`src/rtl/peridot_servo_ramp.sv`:
```
// Servo ramp sequencer: once per frame, steps every channel's position toward
// its target and pushes the new positions into the servo register block.
module peridot_servo_ramp #(
    parameter int CHANNEL_NUM = 8,
    parameter int CLOCKFREQ   = 25000000,
    parameter int FRAME_HZ    = 50
) (
    input  logic        csi_clk,
    input  logic        rsi_reset,
    input  logic [3:0]  avs_address,
    input  logic        avs_read,
    output logic [31:0] avs_readdata,
    input  logic        avs_write,
    input  logic [31:0] avs_writedata,
    output logic [4:0]  avm_address,
    output logic        avm_write,
    output logic [31:0] avm_writedata,
    input  logic        avm_waitrequest
);
    localparam logic [23:0] RELOAD = 24'(CLOCKFREQ / FRAME_HZ - 1);
    localparam int IW = 3;
    localparam logic [IW-1:0] LAST = IW'(CHANNEL_NUM - 1);

    typedef enum logic [2:0] {
        S_IDLE, S_INIT, S_CALC, S_WRITE, S_NEXT, S_SHUT
    } state_t;

    state_t state_q, state_d;
    logic [IW-1:0] idx_q, idx_d;
    logic en_q, en_d, busy_q, busy_d, ovr_q, ovr_d;
    logic pend_q, pend_d, first_q, first_d, shut_q, shut_d;
    logic [23:0] timer_q, timer_d;
    logic [15:0] frame_q, frame_d;
    logic [31:0] rdata_q, rdata_d;
    logic [7:0] target_q [CHANNEL_NUM];
    logic [7:0] target_d [CHANNEL_NUM];
    logic [7:0] step_q [CHANNEL_NUM];
    logic [7:0] step_d [CHANNEL_NUM];
    logic [7:0] current_q [CHANNEL_NUM];
    logic [7:0] current_d [CHANNEL_NUM];

    logic [3:0] chan_sel;
    logic [IW-1:0] ch;
    logic chan_hit, ctrl_wr, en_rise, en_fall, tick, consume, settled;
    logic [7:0] r_cur, r_tgt, r_stp, r_next;
    logic unused_bits;

    assign chan_sel = avs_address - 4'd2;
    assign ch = chan_sel[IW-1:0];
    assign chan_hit = (avs_address >= 4'd2)
        && ({1'b0, avs_address} < 5'(CHANNEL_NUM + 2));
    assign ctrl_wr = avs_write && (avs_address == 4'd0);
    assign en_rise = ctrl_wr && avs_writedata[0] && !en_q;
    assign en_fall = ctrl_wr && !avs_writedata[0] && en_q;
    assign tick = en_q && (timer_q == 24'd0);
    assign consume = (state_q == S_IDLE) && !shut_q && pend_q && en_q;
    assign avs_readdata = rdata_q;
    assign unused_bits = ^{avs_writedata[31:16], chan_sel[3]};

    always_comb begin
        settled = 1'b1;
        for (int i = 0; i < CHANNEL_NUM; i++) begin
            if (current_q[i] != target_q[i]) settled = 1'b0;
        end
    end

    // Move toward the target by at most one step, landing exactly on it.
    always_comb begin
        r_cur = current_q[idx_q];
        r_tgt = target_q[idx_q];
        r_stp = step_q[idx_q];
        r_next = r_tgt;
        if (r_stp != 8'd0 && r_cur < r_tgt && (r_tgt - r_cur) > r_stp)
            r_next = r_cur + r_stp;
        else if (r_stp != 8'd0 && r_cur > r_tgt && (r_cur - r_tgt) > r_stp)
            r_next = r_cur - r_stp;
    end

    always_comb begin
        state_d = state_q;
        idx_d = idx_q;
        busy_d = busy_q;
        first_d = first_q;
        shut_d = shut_q;
        frame_d = frame_q;
        en_d = en_q;
        ovr_d = ovr_q;
        pend_d = pend_q;
        timer_d = timer_q;
        target_d = target_q;
        step_d = step_q;
        current_d = current_q;
        avm_write = 1'b0;
        avm_address = 5'd0;
        avm_writedata = 32'd0;

        unique case (state_q)
            S_IDLE: begin
                if (shut_q) begin
                    state_d = S_SHUT;
                end else if (consume) begin
                    busy_d = 1'b1;
                    idx_d = '0;
                    first_d = 1'b0;
                    state_d = first_q ? S_INIT : S_CALC;
                end
            end
            S_INIT: begin
                avm_write = 1'b1;
                avm_writedata = 32'd1;
                if (!avm_waitrequest) state_d = S_CALC;
            end
            S_CALC: begin
                current_d[idx_q] = r_next;
                state_d = S_WRITE;
            end
            S_WRITE: begin
                avm_write = 1'b1;
                avm_address = 5'(idx_q) + 5'd2;
                avm_writedata = {24'd0, current_q[idx_q]};
                if (!avm_waitrequest) state_d = S_NEXT;
            end
            S_NEXT: begin
                if (idx_q == LAST) begin
                    frame_d = frame_q + 16'd1;
                    busy_d = 1'b0;
                    state_d = S_IDLE;
                end else begin
                    idx_d = idx_q + IW'(1);
                    state_d = S_CALC;
                end
            end
            S_SHUT: begin
                avm_write = 1'b1;
                if (!avm_waitrequest) begin
                    shut_d = 1'b0;
                    state_d = S_IDLE;
                end
            end
            default: state_d = S_IDLE;
        endcase

        if (ctrl_wr) begin
            en_d = avs_writedata[0];
            if (avs_writedata[3]) ovr_d = 1'b0;
        end
        if (avs_write && chan_hit) begin
            target_d[ch] = avs_writedata[7:0];
            step_d[ch] = avs_writedata[15:8];
        end

        if (en_rise) timer_d = RELOAD;
        else if (tick) timer_d = RELOAD;
        else if (en_q) timer_d = timer_q - 24'd1;

        // A tick landing on an unconsumed request is lost.
        if (consume) pend_d = 1'b0;
        if (tick) begin
            if (pend_q && !consume) ovr_d = 1'b1;
            pend_d = 1'b1;
        end
        if (en_rise) begin
            pend_d = 1'b1;
            first_d = 1'b1;
            shut_d = 1'b0;
        end
        if (en_fall) begin
            pend_d = 1'b0;
            shut_d = 1'b1;
        end
    end

    always_comb begin
        rdata_d = rdata_q;
        if (avs_read) begin
            unique case (1'b1)
                (avs_address == 4'd0):
                    rdata_d = {28'd0, ovr_q, settled, busy_q, en_q};
                (avs_address == 4'd1):
                    rdata_d = {16'd0, frame_q};
                chan_hit:
                    rdata_d = {8'd0, current_q[ch], step_q[ch], target_q[ch]};
                default:
                    rdata_d = 32'd0;
            endcase
        end
    end

    always_ff @(posedge csi_clk or posedge rsi_reset) begin
        if (rsi_reset) begin
            state_q <= S_IDLE;
            idx_q <= '0;
            en_q <= 1'b0;
            busy_q <= 1'b0;
            ovr_q <= 1'b0;
            pend_q <= 1'b0;
            first_q <= 1'b0;
            shut_q <= 1'b0;
            timer_q <= 24'd0;
            frame_q <= 16'd0;
            rdata_q <= 32'd0;
            for (int i = 0; i < CHANNEL_NUM; i++) begin
                target_q[i] <= 8'h80;
                step_q[i] <= 8'h00;
                current_q[i] <= 8'h80;
            end
        end else begin
            state_q <= state_d;
            idx_q <= idx_d;
            en_q <= en_d;
            busy_q <= busy_d;
            ovr_q <= ovr_d;
            pend_q <= pend_d;
            first_q <= first_d;
            shut_q <= shut_d;
            timer_q <= timer_d;
            frame_q <= frame_d;
            rdata_q <= rdata_d;
            target_q <= target_d;
            step_q <= step_d;
            current_q <= current_d;
        end
    end
endmodule

```
`config.mk`:
```
export PLATFORM = asap7
export DESIGN_NAME = peridot_servo_ramp
export DESIGN_NICKNAME = d
export VERILOG_FILES = /design/src/rtl/peridot_servo_ramp.sv
export SDC_FILE = /design/constraint.sdc
export NUM_CORES = 1
export LEC_CHECK = 0
export BUFFER_PORTS_ARGS = -buffer_cell BUFx4_ASAP7_75t_R
export CAP_MARGIN = 20
export CORE_ASPECT_RATIO = 0.75
export CORE_MARGIN = 2
export CORE_UTILIZATION = 40
export CORNER = BC
export CTS_BUF_LIST = BUFx4_ASAP7_75t_R BUFx8_ASAP7_75t_R
export CTS_CLUSTER_SIZE = 16
export DETAILED_ROUTE_END_ITERATION = 12
export MAX_ROUTING_LAYER = M5
export SLEW_MARGIN = 10
export SYNTH_ARGS = -nofsm -noshare
export SYNTH_HDL_FRONTEND = slang
export SYNTH_SLANG_ARGS = --single-unit
```
`constraint.sdc`:
```
# times in ps, capacitances in fF
create_clock -name csi_clk -period 1840 [get_ports csi_clk]
set_input_delay 92 -clock csi_clk [delete_from_list [all_inputs] [get_ports csi_clk]]
set_output_delay 92 -clock csi_clk [all_outputs]
set_load 2 [all_outputs]
```
* Yosys cells after proc, flatten, opt, wreduce, memory -nomap -nowiden *
Cells that the tools add are included.

word-level totals
  register bits = 276
  input port bits = 41
  output and inout port bits = 70

operators by class
  add/sub/neg operators = 9
  bitwise gates (word level) = 2
  mux-type cells = 73
  reductions and logical operators = 39
  equal/unequal tests = 25
  $lt $le $gt $ge = 10

operators by type and width
  kind                   count
  $bwmux 64              3
  $bmux 8 s3             6
  $mux 8                 16
  $mux 24                3
  $pmux 24 s3            1
  $ne 8x8->1             8
  $demux 8 s3            2
  $mux 1                 27
  $gt 8x8->1             3
  $logic_not 24->1       1
  $mux 3                 8
  $sub 24x1->24 const B  1
  $sub 8x8->8            3
  $logic_and 1x1->1      18
  $pmux 3 s6             1
  $add 16x1->16 const B  1
  $pmux 8 s2             1
  $ne 2x2->1 const B     7
  $reduce_and 4->1       3
  $eq 3x3->1 const B     3
  $add 8x8->8            1
  $ge 4x4->1 const B     2
  $lt 4x1->1 const B     2
  $lt 8x8->1             1
  other kinds (26)       36

* Longest topological paths before layout *
Gate-level depths: netlist of run 1.

  depth in word-level cells = 10
  mapped depth = 23

* Least setup slack after synthesis of run 1 *
No wires, ideal clock.

  kind = register to register
  start point = reg idx_q[0]
  end point = reg current_q[27] (netlist name)
  library setup time = 14.8 ps
  required time = 1,825.2 ps
  buffers on the path = 3
  stages on the path, launching flop included = 19
  arrival = 463.7 ps
  setup slack = 1,361.5 ps
  cell sequence = DFFASRHQNx1 BUFx6f BUFx4f AND2x2 AO21x1 OAI22x1 OR3x1 NAND2x2 FAx1 OA211x2 OR5x1 NAND2x1 XNOR2x2 OR4x1 OA31x2 OAI21x1 BUFx3 AO221x2 AO22x2

on the way
  word-level cells in the longest chain between the ends = 10
  elaborated cells between the ends (all ways) = 31
  classes of those cells = 4 x add/sub; 6 x order compare; 14 x mux; 1 x bitwise; 6 x reduce/logical

RTL lines
  item                                             line        source
  start, declared                                  29          logic [IW-1:0] idx_q, idx_d;
  start signal, assigned                           209         idx_q <= idx_d;
  $not 3->4 (not written as such) (*)              --
  $bmux 8 s3 (on tied branches)                    69, 70, 71
  $mux 8 (on tied branches) (2 in series)          69, 70, 71
  $sub 8x8->8, or another cell as far along        75          else if (r_stp != 8'd0 && r_cur > r_tgt && (r_cur - r_tgt) > r_stp)
  $gt 8x8->1 or $logic_and 1x1->1 (tied branches)  75
  $logic_and 1x1->1                                75
  $mux 8                                           75
  $mux 8                                           73          if (r_stp != 8'd0 && r_cur < r_tgt && (r_tgt - r_cur) > r_stp)
  $bwmux 64 (*)                                    114         current_d[idx_q] = r_next;
  end signal, assigned                             221         current_q <= current_d;
  end, declared                                    39          logic [7:0] current_q [CHANNEL_NUM];

Mark *: on every way between the ends. The rest lies on a longest branch, timed or not. The select of a mux whose other input is x is not followed.
A chain may end at the register's enable or synchronous reset.

* Final worst setup path of run 1 *
  start point = reg idx_q[0]
  end point = reg current_q[6] (netlist name)

The elaborated chain is that of the path after synthesis.

==> results_dict.tcl, run 1 <==
set metrics [dict create \
    r2r_cells 16 \
    hold_viol_final 0 \
    core_area_sq_um 692.0 \
    synth_cell_type_count 54 \
    synth-compound-area-share_pct 26.24 \
    grt_pass1_wl_um 11370 \
    drtIter0Drc 557 \
    hpwl_um 5586 \
    synthAdderAreaFrac_pct 1.394 \
    yosysWarnings 1 \
    rrSetupSlack_ps 1124 \
    wirelength_um 7932 \
    path_clk_slew_ps 13 \
    root_buffer "BUFx8" \
    hold_buffers 0 \
    synth_comb_area_leader "compound AO/OA/AOI/OAI gates" \
    worstMarginPinSlew_ps 277.2 \
    place.gp.congestion 0.6900 \
    p_leak_nw 165.1 \
    drt_pass1_iterations 4 \
    via_count 21250 \
    synth_area_leader_cell "DFFASRHQNx1" \
    diodes 0 \
    cp.arrival_ps 768 \
    start_util_pct 40.52 \
    clk_path_buf_depth 3 \
    rsz0062_at_grt "no" \
    critPathMaxFanout 59 \
    die_w_um 34.57 \
    grt_max_degree 100 \
    finalWorstSetupSlack_ps 1124 \
    end_kind "flop" \
    detail_route.wl_per_cell_um 3.094 \
    r2r_start "idx_q[0]$_DFFE_PP0P_" \
    r2r_end "current_q[6]$_DFFE_PP0P_" \
    fmax_ghz 1.397 \
    synthXorXnorAreaFrac_pct 6.131 \
    outcome "completed" \
    final_max_slew_viol_count 0 \
    cts_setup_buffers 0 \
    setup_violations 0 \
    synthToLayoutAreaGrowth_pct 8.200 \
    final_util_pct 43.84 \
    seq_area_frac_synth_pct 36.23 \
    synth_seq_cells 268 \
    cts_resized 0 \
    rows 84 \
    globalRouteOverflowTotal 0 \
    start_kind "flop" \
    syn_inst 2089 \
    io_buffers 61 \
    dpl_cell_area_sq_um 294.8 \
    yosys.area_share.simple_pct 21.84 \
    ant_nets 0 \
    ir_worst_vdd_mv 4.305 \
    synthArstFlopShare_pct 100.0 \
    synth_top_area_share_pct 36.23 \
    min_to "avs_readdata[12]$_DFFE_PP0P_" \
    synthTopCellsByArea "DFFASRHQNx1 36%, NAND2x1 9.7%, OA211x2 6.3%" \
    viasPerCell 8.288 \
    avgSynthCellArea_sq_um 0.1342 \
    htreeDepth 1 \
    power_mw 1.932 \
    hold_start "avs_readdata[12]$_DFFE_PP0P_" \
    cp.required_ps 1892 \
    yosys_most_used_dff "DFFASRHQNx1" \
    clkSinkCount 268 \
    fin_area_sq_um 303.4 \
    dieArea_sq_um 930.9 \
    hold_path.class "reg2reg" \
    pre_cts_ws_ps 1165 \
    worst-setup-path-type "reg2reg" \
    period_minus_slack_ps 716.0 \
    grt_pass1_vias 17770 \
    hold_depth 1 \
    die_height_um 26.93 \
    p_per_area_nw_per_um2 6369 \
    io_pins 111 \
    slew_headroom_pct 13.36 \
    track_usage_pct 12.78 \
    fin_crit_sh_pct 38.92 \
    syn_area_sq_um 280.4 \
    drc 0 \
    maxCapViolCount 0 \
    fin_nets 2385 \
    cts_tree "built" \
    cts_buffers 30 \
    setup_tns_ps 0 \
    clk_latency_ps 69 \
    fin_worst_skew_ps 5.507 \
    drive_gt1_share_pct 33.70 \
]
worst max-delay path: stages, from the launching register on:
cell and delay (ps):
DFFASRHQNx1 39, BUFx3 30, BUFx3 63, AND2x2 38, AO21x1 16, OA211x2 36, OR2x2 24, FAx1 15
INVx1 13, FAx1 27, FAx1 26, FAx1 30, FAx1 20, INVx1 14, FAx1 169, AOI21x1 22
AO22x1 22
stage by stage:
step / instances / hold slack (ps)
finish: 2564 / 38.90
global route: 2564 / 37.98
detailed placement: 2509 / 38.50
CTS: 2564 / 38.65
floorplan: 2388 / 37.35
global placement: 2505 / 38.82
per-layer routing:
layer  track usage [%]  share of wire, %  up-vias  wire (um)
M1                   -                 -     7285          -
M2               25.32                40    12210       3149
M3               17.76                44     1620       3491
M4               3.780                14      131       1114
M5               1.423               2.2        0        176
M6                   -                 0        0          0
M7                   -                 0        -          0
cells by family (layout without fill, tap and decap cells):
group                      after synthesis  count (layout)
AOI/OAI and AO/OA                      638             638
xor gates and xnor gates               107             107
other                                    2             301
buffers and inverters                  377             342
adders and majority gates               22              22
and+or+nand+nor                        675             675
DFF                                    268             268
flip-flops by register name (all words and copies together) (netlist names), 3 cells and up:
signal,cells
idx_q,3
state_q,3
current_q,64
avs_readdata,24
target_q,64
step_q,64
frame_q,16
timer_q,24
synth_stat cells, types with 19 or more instances:
cell type    instances
NAND2x1            311
DFFASRHQNx1        268
INVx1              201
OA21x2             171
OA211x2            152
BUFx2              143
AND2x2             131
AO21x1             108
OR3x1               86
XOR2x2              72
AO22x1              44
AOI21x1             42
XNOR2x2             33
AND3x1              29
NOR2x1              27
OR4x1               21
BUFx3               20
OA22x2              20
OR2x2               20
OAI21x1             19
worst max-delay path by stage:
stage,start,end,slack (ps),depth (start not counted)
finish,idx_q[0]$_DFFE_PP0P_,current_q[6]$_DFFE_PP0P_,1124,16
global route,idx_q[0]$_DFFE_PP0P_,current_q[6]$_DFFE_PP0P_,1129,16
CTS,idx_q[0]$_DFFE_PP0P_,current_q[62]$_DFFE_PP0P_,1161,18
detailed placement,idx_q[0]$_DFFE_PP0P_,current_q[6]$_DFFE_PP0P_,1165,18
global placement,idx_q[0]$_DFFE_PP0P_,current_q[6]$_DFFE_PP0P_,1178,18
floorplan,rsi_reset,current_q[15]$_DFFE_PP1P_,1039,1
report_power, final:
group / internal (mW) / total (mW) / switching, mW
clock network: 0.114 / 0.198 / 0.0843
logic: 0.609 / 1.40 / 0.787
registers: 0.268 / 0.338 / 0.0705
total: 0.991 / 1.93 / 0.941
cell type report:
cell class              instances  area (sq um)
inverters                     205         9.127
flip-flops and latches        268         101.6
clock inverters                 8        0.4957
clock buffers                  47         8.077
well taps                     211         6.153
fillers                      3503         388.6
multi-input cells            1442         155.9
repair buffers                 82         8.850
tie cells                     301         13.17
layout by cell type (no fill, tap or decap), types with 63 or more instances in the layout:
cell type | netlist | layout
AND2x2 | 131 | 131
XOR2x2 | 72 | 72
DFFASRHQNx1 | 268 | 268
TIEHIx1 | 1 | 268
OR3x1 | 86 | 86
BUFx4 | 0 | 63
INVx1 | 201 | 200
OA211x2 | 152 | 152
AO21x1 | 108 | 108
NAND2x1 | 311 | 311
OA21x2 | 171 | 171
Power figures use the tool's default switching activity.
==> run 2: changes to the inputs <==
Clock period 1840 ps to 580 ps, I/O delays scaled along.
==> run 2 against run 1 <==
  * Via count increased by 1.6%
  * Design area up 2.2%
  * Power rose to 3.2 times the previous value
  * Count of clock-buffer cells in the layout is 1 higher
  * Register-to-register slack lost 1100 ps
  * First-iteration DRC count is 5.6% higher
  * Non-clock buffer count rose by 69
  * Highest routed layer unchanged
==> results_dict.tcl, run 2 (synthesis gave the netlist of run 1 again) <==
set metrics [dict create \
    start_util_pct 40.52 \
    grt_pass1_vias 18360 \
    viasPerCell 8.193 \
    detail_route.wl_per_cell_um 3.073 \
    dpl_cell_area_sq_um 298.5 \
    setup_tns_ps 0 \
    drive_gt1_share_pct 35.62 \
    ant_nets 0 \
    grt_max_degree 114 \
    rsz0062_at_grt "no" \
    path_clk_slew_ps 13 \
    clk_path_buf_depth 3 \
    cp.required_ps 634 \
    io_pins 111 \
    fin_worst_skew_ps 4.446 \
    fin_worst_hold_slack_ps 0.4203 \
    finalWorstSetupSlack_ps 18.32 \
    hpwl_um 5891 \
    die_height_um 26.93 \
    start_kind "flop" \
    fin_area_sq_um 310.1 \
    final_cell_count_no_fill 2634 \
    diodes 0 \
    final_cell_mix "311 x NAND2x1, 268 x DFFASRHQNx1, 268 x TIEHIx1" \
    via_count 21580 \
    final_max_slew_viol_count 0 \
    htreeDepth 1 \
    p_per_area_nw_per_um2 20150 \
    synthToLayoutAreaGrowth_pct 10.59 \
    dp.cells 2540 \
    setup_violations 0 \
    drtIter0Drc 588 \
    worst-setup-path-type "reg2reg" \
    globalRouteOverflowTotal 0 \
    drt_pass1_iterations 5 \
    drc 0 \
    cts_buffers 31 \
    core_area_sq_um 692.0 \
    clk_latency_ps 69 \
    clkSinkCount 268 \
    n_fill_cell 3545 \
    wirelength_um 8095 \
    fin_nets 2455 \
    io_buffers 61 \
    rows 84 \
    critPathMaxFanout 54 \
    cp.arrival_ps 616 \
    pre_cts_ws_ps 23.89 \
    p_leak_nw 171.8 \
    rrSetupSlack_ps 18 \
    cts_tree "built" \
    grt_pass1_wl_um 11680 \
    slew_headroom_pct 7.231 \
    final_common_cell "NAND2x1" \
    root_buffer "BUFx8" \
    fin_crit_sh_pct 96.84 \
    hold_viol_final 0 \
    track_usage_pct 13.10 \
    die_w_um 34.57 \
    maxCapViolCount 0 \
    hold_path.class "in2async" \
    period_minus_slack_ps 561.7 \
    end_kind "flop" \
    ir_worst_vdd_mv 13.30 \
    dieArea_sq_um 930.9 \
    worstMarginPinSlew_ps 296.9 \
    outcome "completed" \
    place.gp.congestion 0.6989 \
    fmax_ghz 1.780 \
    reg_top3 "current_q (64), step_q (64), target_q (64)" \
]
run 2: changes by cell type in the layout (fill, tap and decap cells not counted), sizes merged:
cell,delta
BUF,+70
CKINVDC,+1
INV,-1
run 2: path summary, 6_finish.rpt:
path,startpoint,cells after the start,to
min,rsi_reset,3,step_q[55]$_DFFE_PP0P_
max,idx_q[0]$_DFFE_PP0P_,17,current_q[42]$_DFFE_PP0P_
min reg2reg,avs_readdata[23]$_DFFE_PP0P_,1,avs_readdata[23]$_DFFE_PP0P_
min in group csi_clk,avs_writedata[3],4,ovr_q$_DFF_PP0_
max reg2reg,idx_q[0]$_DFFE_PP0P_,17,current_q[42]$_DFFE_PP0P_
max in group asynchronous,rsi_reset,4,current_q[23]$_DFFE_PP1P_
run 2: critical path: stages (launching register included):
cell	delay (ps)
DFFASRHQNx1	48
BUFx6f	22
BUFx6f	29
AND2x2	21
AO21x1	13
OAI22x1	9
OR3x1	40
NAND2x2	20
FAx1	30
OA211x2	41
OR5x1	37
NAND2x1	24
XNOR2x2	30
OR4x1	28
OA31x2	28
OAI21x1	27
AO221x1	52
AO22x1	25
run 2: power by group:
group | switching [mW] | internal (mW)
sequential | 0.231 | 0.850
combinational | 2.51 | 2.03
clock | 0.270 | 0.355
run 2: cell type report:
class	instances	area [sq um]	share of cell area, %
Tie cell	301	13.17	4.246
Multi-Input combinational cell	1442	155.9	50.28
Clock inverter	8	0.7727	0.2492
Timing Repair Buffer	151	15.37	4.956
Clock buffer	48	7.961	2.567
Sequential cell	268	101.6	32.76
Tap cell	211	6.153	1.984
Inverter	205	9.156	2.953
run 2: what timing repair did:
| item | 4_1_cts | 5_1_grt |
|---|---|---|
| setup buffers | 0 | 1 |
| hold endpoints to repair | 147 | 0 |
| resized for setup | 0 | 2 |
| setup endpoints to repair | 0 | 12 |
| hold buffers | 37 | 0 |
run 2: through the flow:
step                power, mW  util (%)
global placement        5.506     42.86
CTS                     6.175     44.80
finish                  6.248     44.81
detailed placement      5.542     43.14
floorplan               5.083         -
global route            6.433     44.81
run 2: per-layer routing:
layer | wire length (um) | track usage (%) | part of all wire, % | vias up
M4 | 1072 | 3.341 | 13 | 129
M3 | 3566 | 18.28 | 44 | 1618
M6 | 0 | - | 0 | 0
M7 | 0 | - | 0 | -
M5 | 158 | 1.241 | 2.0 | 0
M1 | - | - | - | 7426
M2 | 3297 | 26.53 | 41 | 12410
==> run 3: changes to the inputs <==
Settings changed: CORE_ASPECT_RATIO 0.75 to 0.9.
==> run 3 against run 2 <==
  * Count of clock-buffer cells in the layout down 1
  * First-iteration DRC count up 7.8%
  * Worst setup slack worse by 1.2 ps
  * Critical path type unchanged
  * Largest power group unchanged
==> results_dict.tcl, run 3 (synthesis gave the netlist of run 1 again) <==
set metrics [dict create \
    detail_route.wl_per_cell_um 3.019 \
    hold_viol_final 0 \
    wirelength_um 7976 \
    power.internal_mw 3.190 \
    core_area_sq_um 690.8 \
    via_count 21320 \
    hold_depth 3 \
    cp-startpoint "idx_q[1]$_DFFE_PP0P_" \
    hold_start "avs_writedata[11]" \
    grt_pass1_vias 17950 \
    fmax_ghz 1.777 \
    power_switching_mw 3.043 \
    path_clk_slew_ps 13 \
    diodes 0 \
    drt_pass1_iterations 6 \
    globalRouteOverflowTotal 0 \
    switching_share_pct 48.82 \
    viasPerCell 8.070 \
    period_minus_slack_ps 562.9 \
    fin_worst_skew_ps 4.276 \
    fin_crit_sh_pct 97.05 \
    start_kind "flop" \
    cpMostUsedCell "OA211x2" \
    io_pins 111 \
    cp.arrival_ps 610 \
    route.m4.wl_um 933 \
    final_cell_count_no_fill 2642 \
    rows 92 \
    setup_violations 0 \
    cts_setup_buffers 0 \
    die_height_um 29.12 \
    final_max_slew_viol_count 0 \
    io_buffers 61 \
    fin_nets 2448 \
    worstPathCellList "INVx1, BUFx3, OA211x2, OR3x1, OA211x2, NOR2x2, AND2x4, AOI211x1, OR4x1, OA211x2, AO32x2, NOR2x2, BUFx6f, AO221x2, AO22x1" \
    slowest_stage "DFFASRHQNx1" \
    worstMarginPinSlew_ps 296.8 \
    clk_path_buf_depth 3 \
    dr_wl_m3_um 3746 \
    drc 0 \
    setup_tns_ps 0 \
    rsz0062_at_grt "no" \
    hpwl_um 5847 \
    p_seq_share_pct 17.4 \
    clk_latency_ps 64 \
    die_w_um 31.91 \
    end_kind "flop" \
    dp.cells 2548 \
    dieArea_sq_um 929.0 \
    start_util_pct 40.59 \
    r2r_start "idx_q[1]$_DFFE_PP0P_" \
    slew_headroom_pct 7.246 \
    maxCapViolCount 0 \
    synthToLayoutAreaGrowth_pct 10.47 \
    drive_gt1_share_pct 35.30 \
    final_cell_mix "311 x NAND2x1, 268 x DFFASRHQNx1, 268 x TIEHIx1" \
    grt_max_degree 120 \
    ir_worst_vdd_mv 14.57 \
    slowest_delay_ps 71 \
    ant_nets 0 \
    clkPwrFrac_pct 9.6 \
    reg_top3 "current_q (64), step_q (64), target_q (64)" \
    worst-setup-path-type "reg2reg" \
    clkSinkCount 268 \
    wl_m2_um 3103 \
    critPathMaxFanout 29 \
    p_per_area_nw_per_um2 20120 \
    p_comb_share_pct 73.0 \
    hold_path.class "in2reg" \
    place.gp.congestion 0.6812 \
    outcome "completed" \
    track_usage_pct 12.99 \
    cts_buffers 34 \
    grt_pass1_wl_um 11440 \
    final_common_cell "NAND2x1" \
    cts_tree "built" \
    p_leak_nw 172.2 \
    r2r_end "current_q[45]$_DFFE_PP0P_" \
    rrSetupSlack_ps 17 \
    drtIter0Drc 634 \
    cp.required_ps 628 \
    r2r_cells 15 \
    cts_resized 0 \
    htreeDepth 2 \
    min_to "step_q[43]$_DFFE_PP0P_" \
    root_buffer "BUFx8" \
]
==> run 3: cell count changes in the layout (fill, tap and decap cells not counted), sizes merged <==
cell / delta
BUF: -11
CKINVDC: -1
==> run 3: per-layer routing <==
metal / vias up / share of wire, % / global-route usage [%]
M1: 7407 / - / -
M2: 12170 / 39 / 25.17
M3: 1586 / 47 / 19.23
M4: 163 / 12 / 2.522
M5: 0 / 2.4 / 1.865
M6: 0 / 0 / -
M7: - / 0 / -
==> run 3: critical path: cells and delay by family (launching register included) <==
family	cells	cell delay (ps)
buffers and inverters	3	81
flip-flops	1	71
AO/OA/AOI/OAI	7	232
AND/OR/NAND/NOR	5	129
==> run 3: final cells by class <==
class,count,area [sq um]
Clock buffer,47,7.713
Clock inverter,7,0.4520
Fill cell,3545,381.0
Inverter,205,9.156
Multi-Input combinational cell,1442,155.9
Sequential cell,268,101.6
Tap cell,231,6.736
Tie cell,301,13.17
Timing Repair Buffer,141,15.02
==> run 3: how the worst max path moves through the flow <==
| stage | depth (start not counted) | to | slack, ps |
|---|---|---|---|
| floorplan | 18 | current_q[27]$_DFFE_PP0P_ | 102 |
| global placement | 16 | current_q[63]$_DFFE_PP1P_ | 36 |
| detailed placement | 15 | current_q[31]$_DFFE_PP1P_ | 36 |
| CTS | 15 | current_q[7]$_DFFE_PP1P_ | 31 |
| global route | 21 | current_q[47]$_DFFE_PP1P_ | 7 |
| finish | 15 | current_q[45]$_DFFE_PP0P_ | 17 |
==> run 3: power groups by stage <==
stage / clock network, mW / logic (mW) / registers (mW)
floorplan: 0 / 4.04 / 1.04
global placement: 0 / 4.45 / 1.09
detailed placement: 0 / 4.48 / 1.09
CTS: 0.606 / 4.50 / 1.08
global route: 0.630 / 4.68 / 1.09
finish: 0.600 / 4.55 / 1.08
==> run 3: what timing repair did <==
action,in CTS,in global routing
hold buffers,36,1
hold endpoints to repair,143,2
endpoints found under the setup margin,0,0
==> run 3: through the flow <==
step / total power, mW / cell area, sq um / setup slack [ps] / hold slack, ps / utilization (%)
3_3_place_gp: 5.536 / 295.4 / 35.80 / 38.68 / 42.76
4_1_cts: 6.185 / 309.0 / 30.88 / 0.4842 / 44.72
6_report: 6.232 / 309.8 / 17.14 / 3.681 / 44.84
3_5_place_dp: 5.566 / 298.2 / 36.03 / 39.08 / 43.16
2_1_floorplan: 5.083 / 293.5 / 101.5 / 30.97 / -
5_1_grt: 6.407 / 309.8 / 7.261 / 0.2778 / 44.84
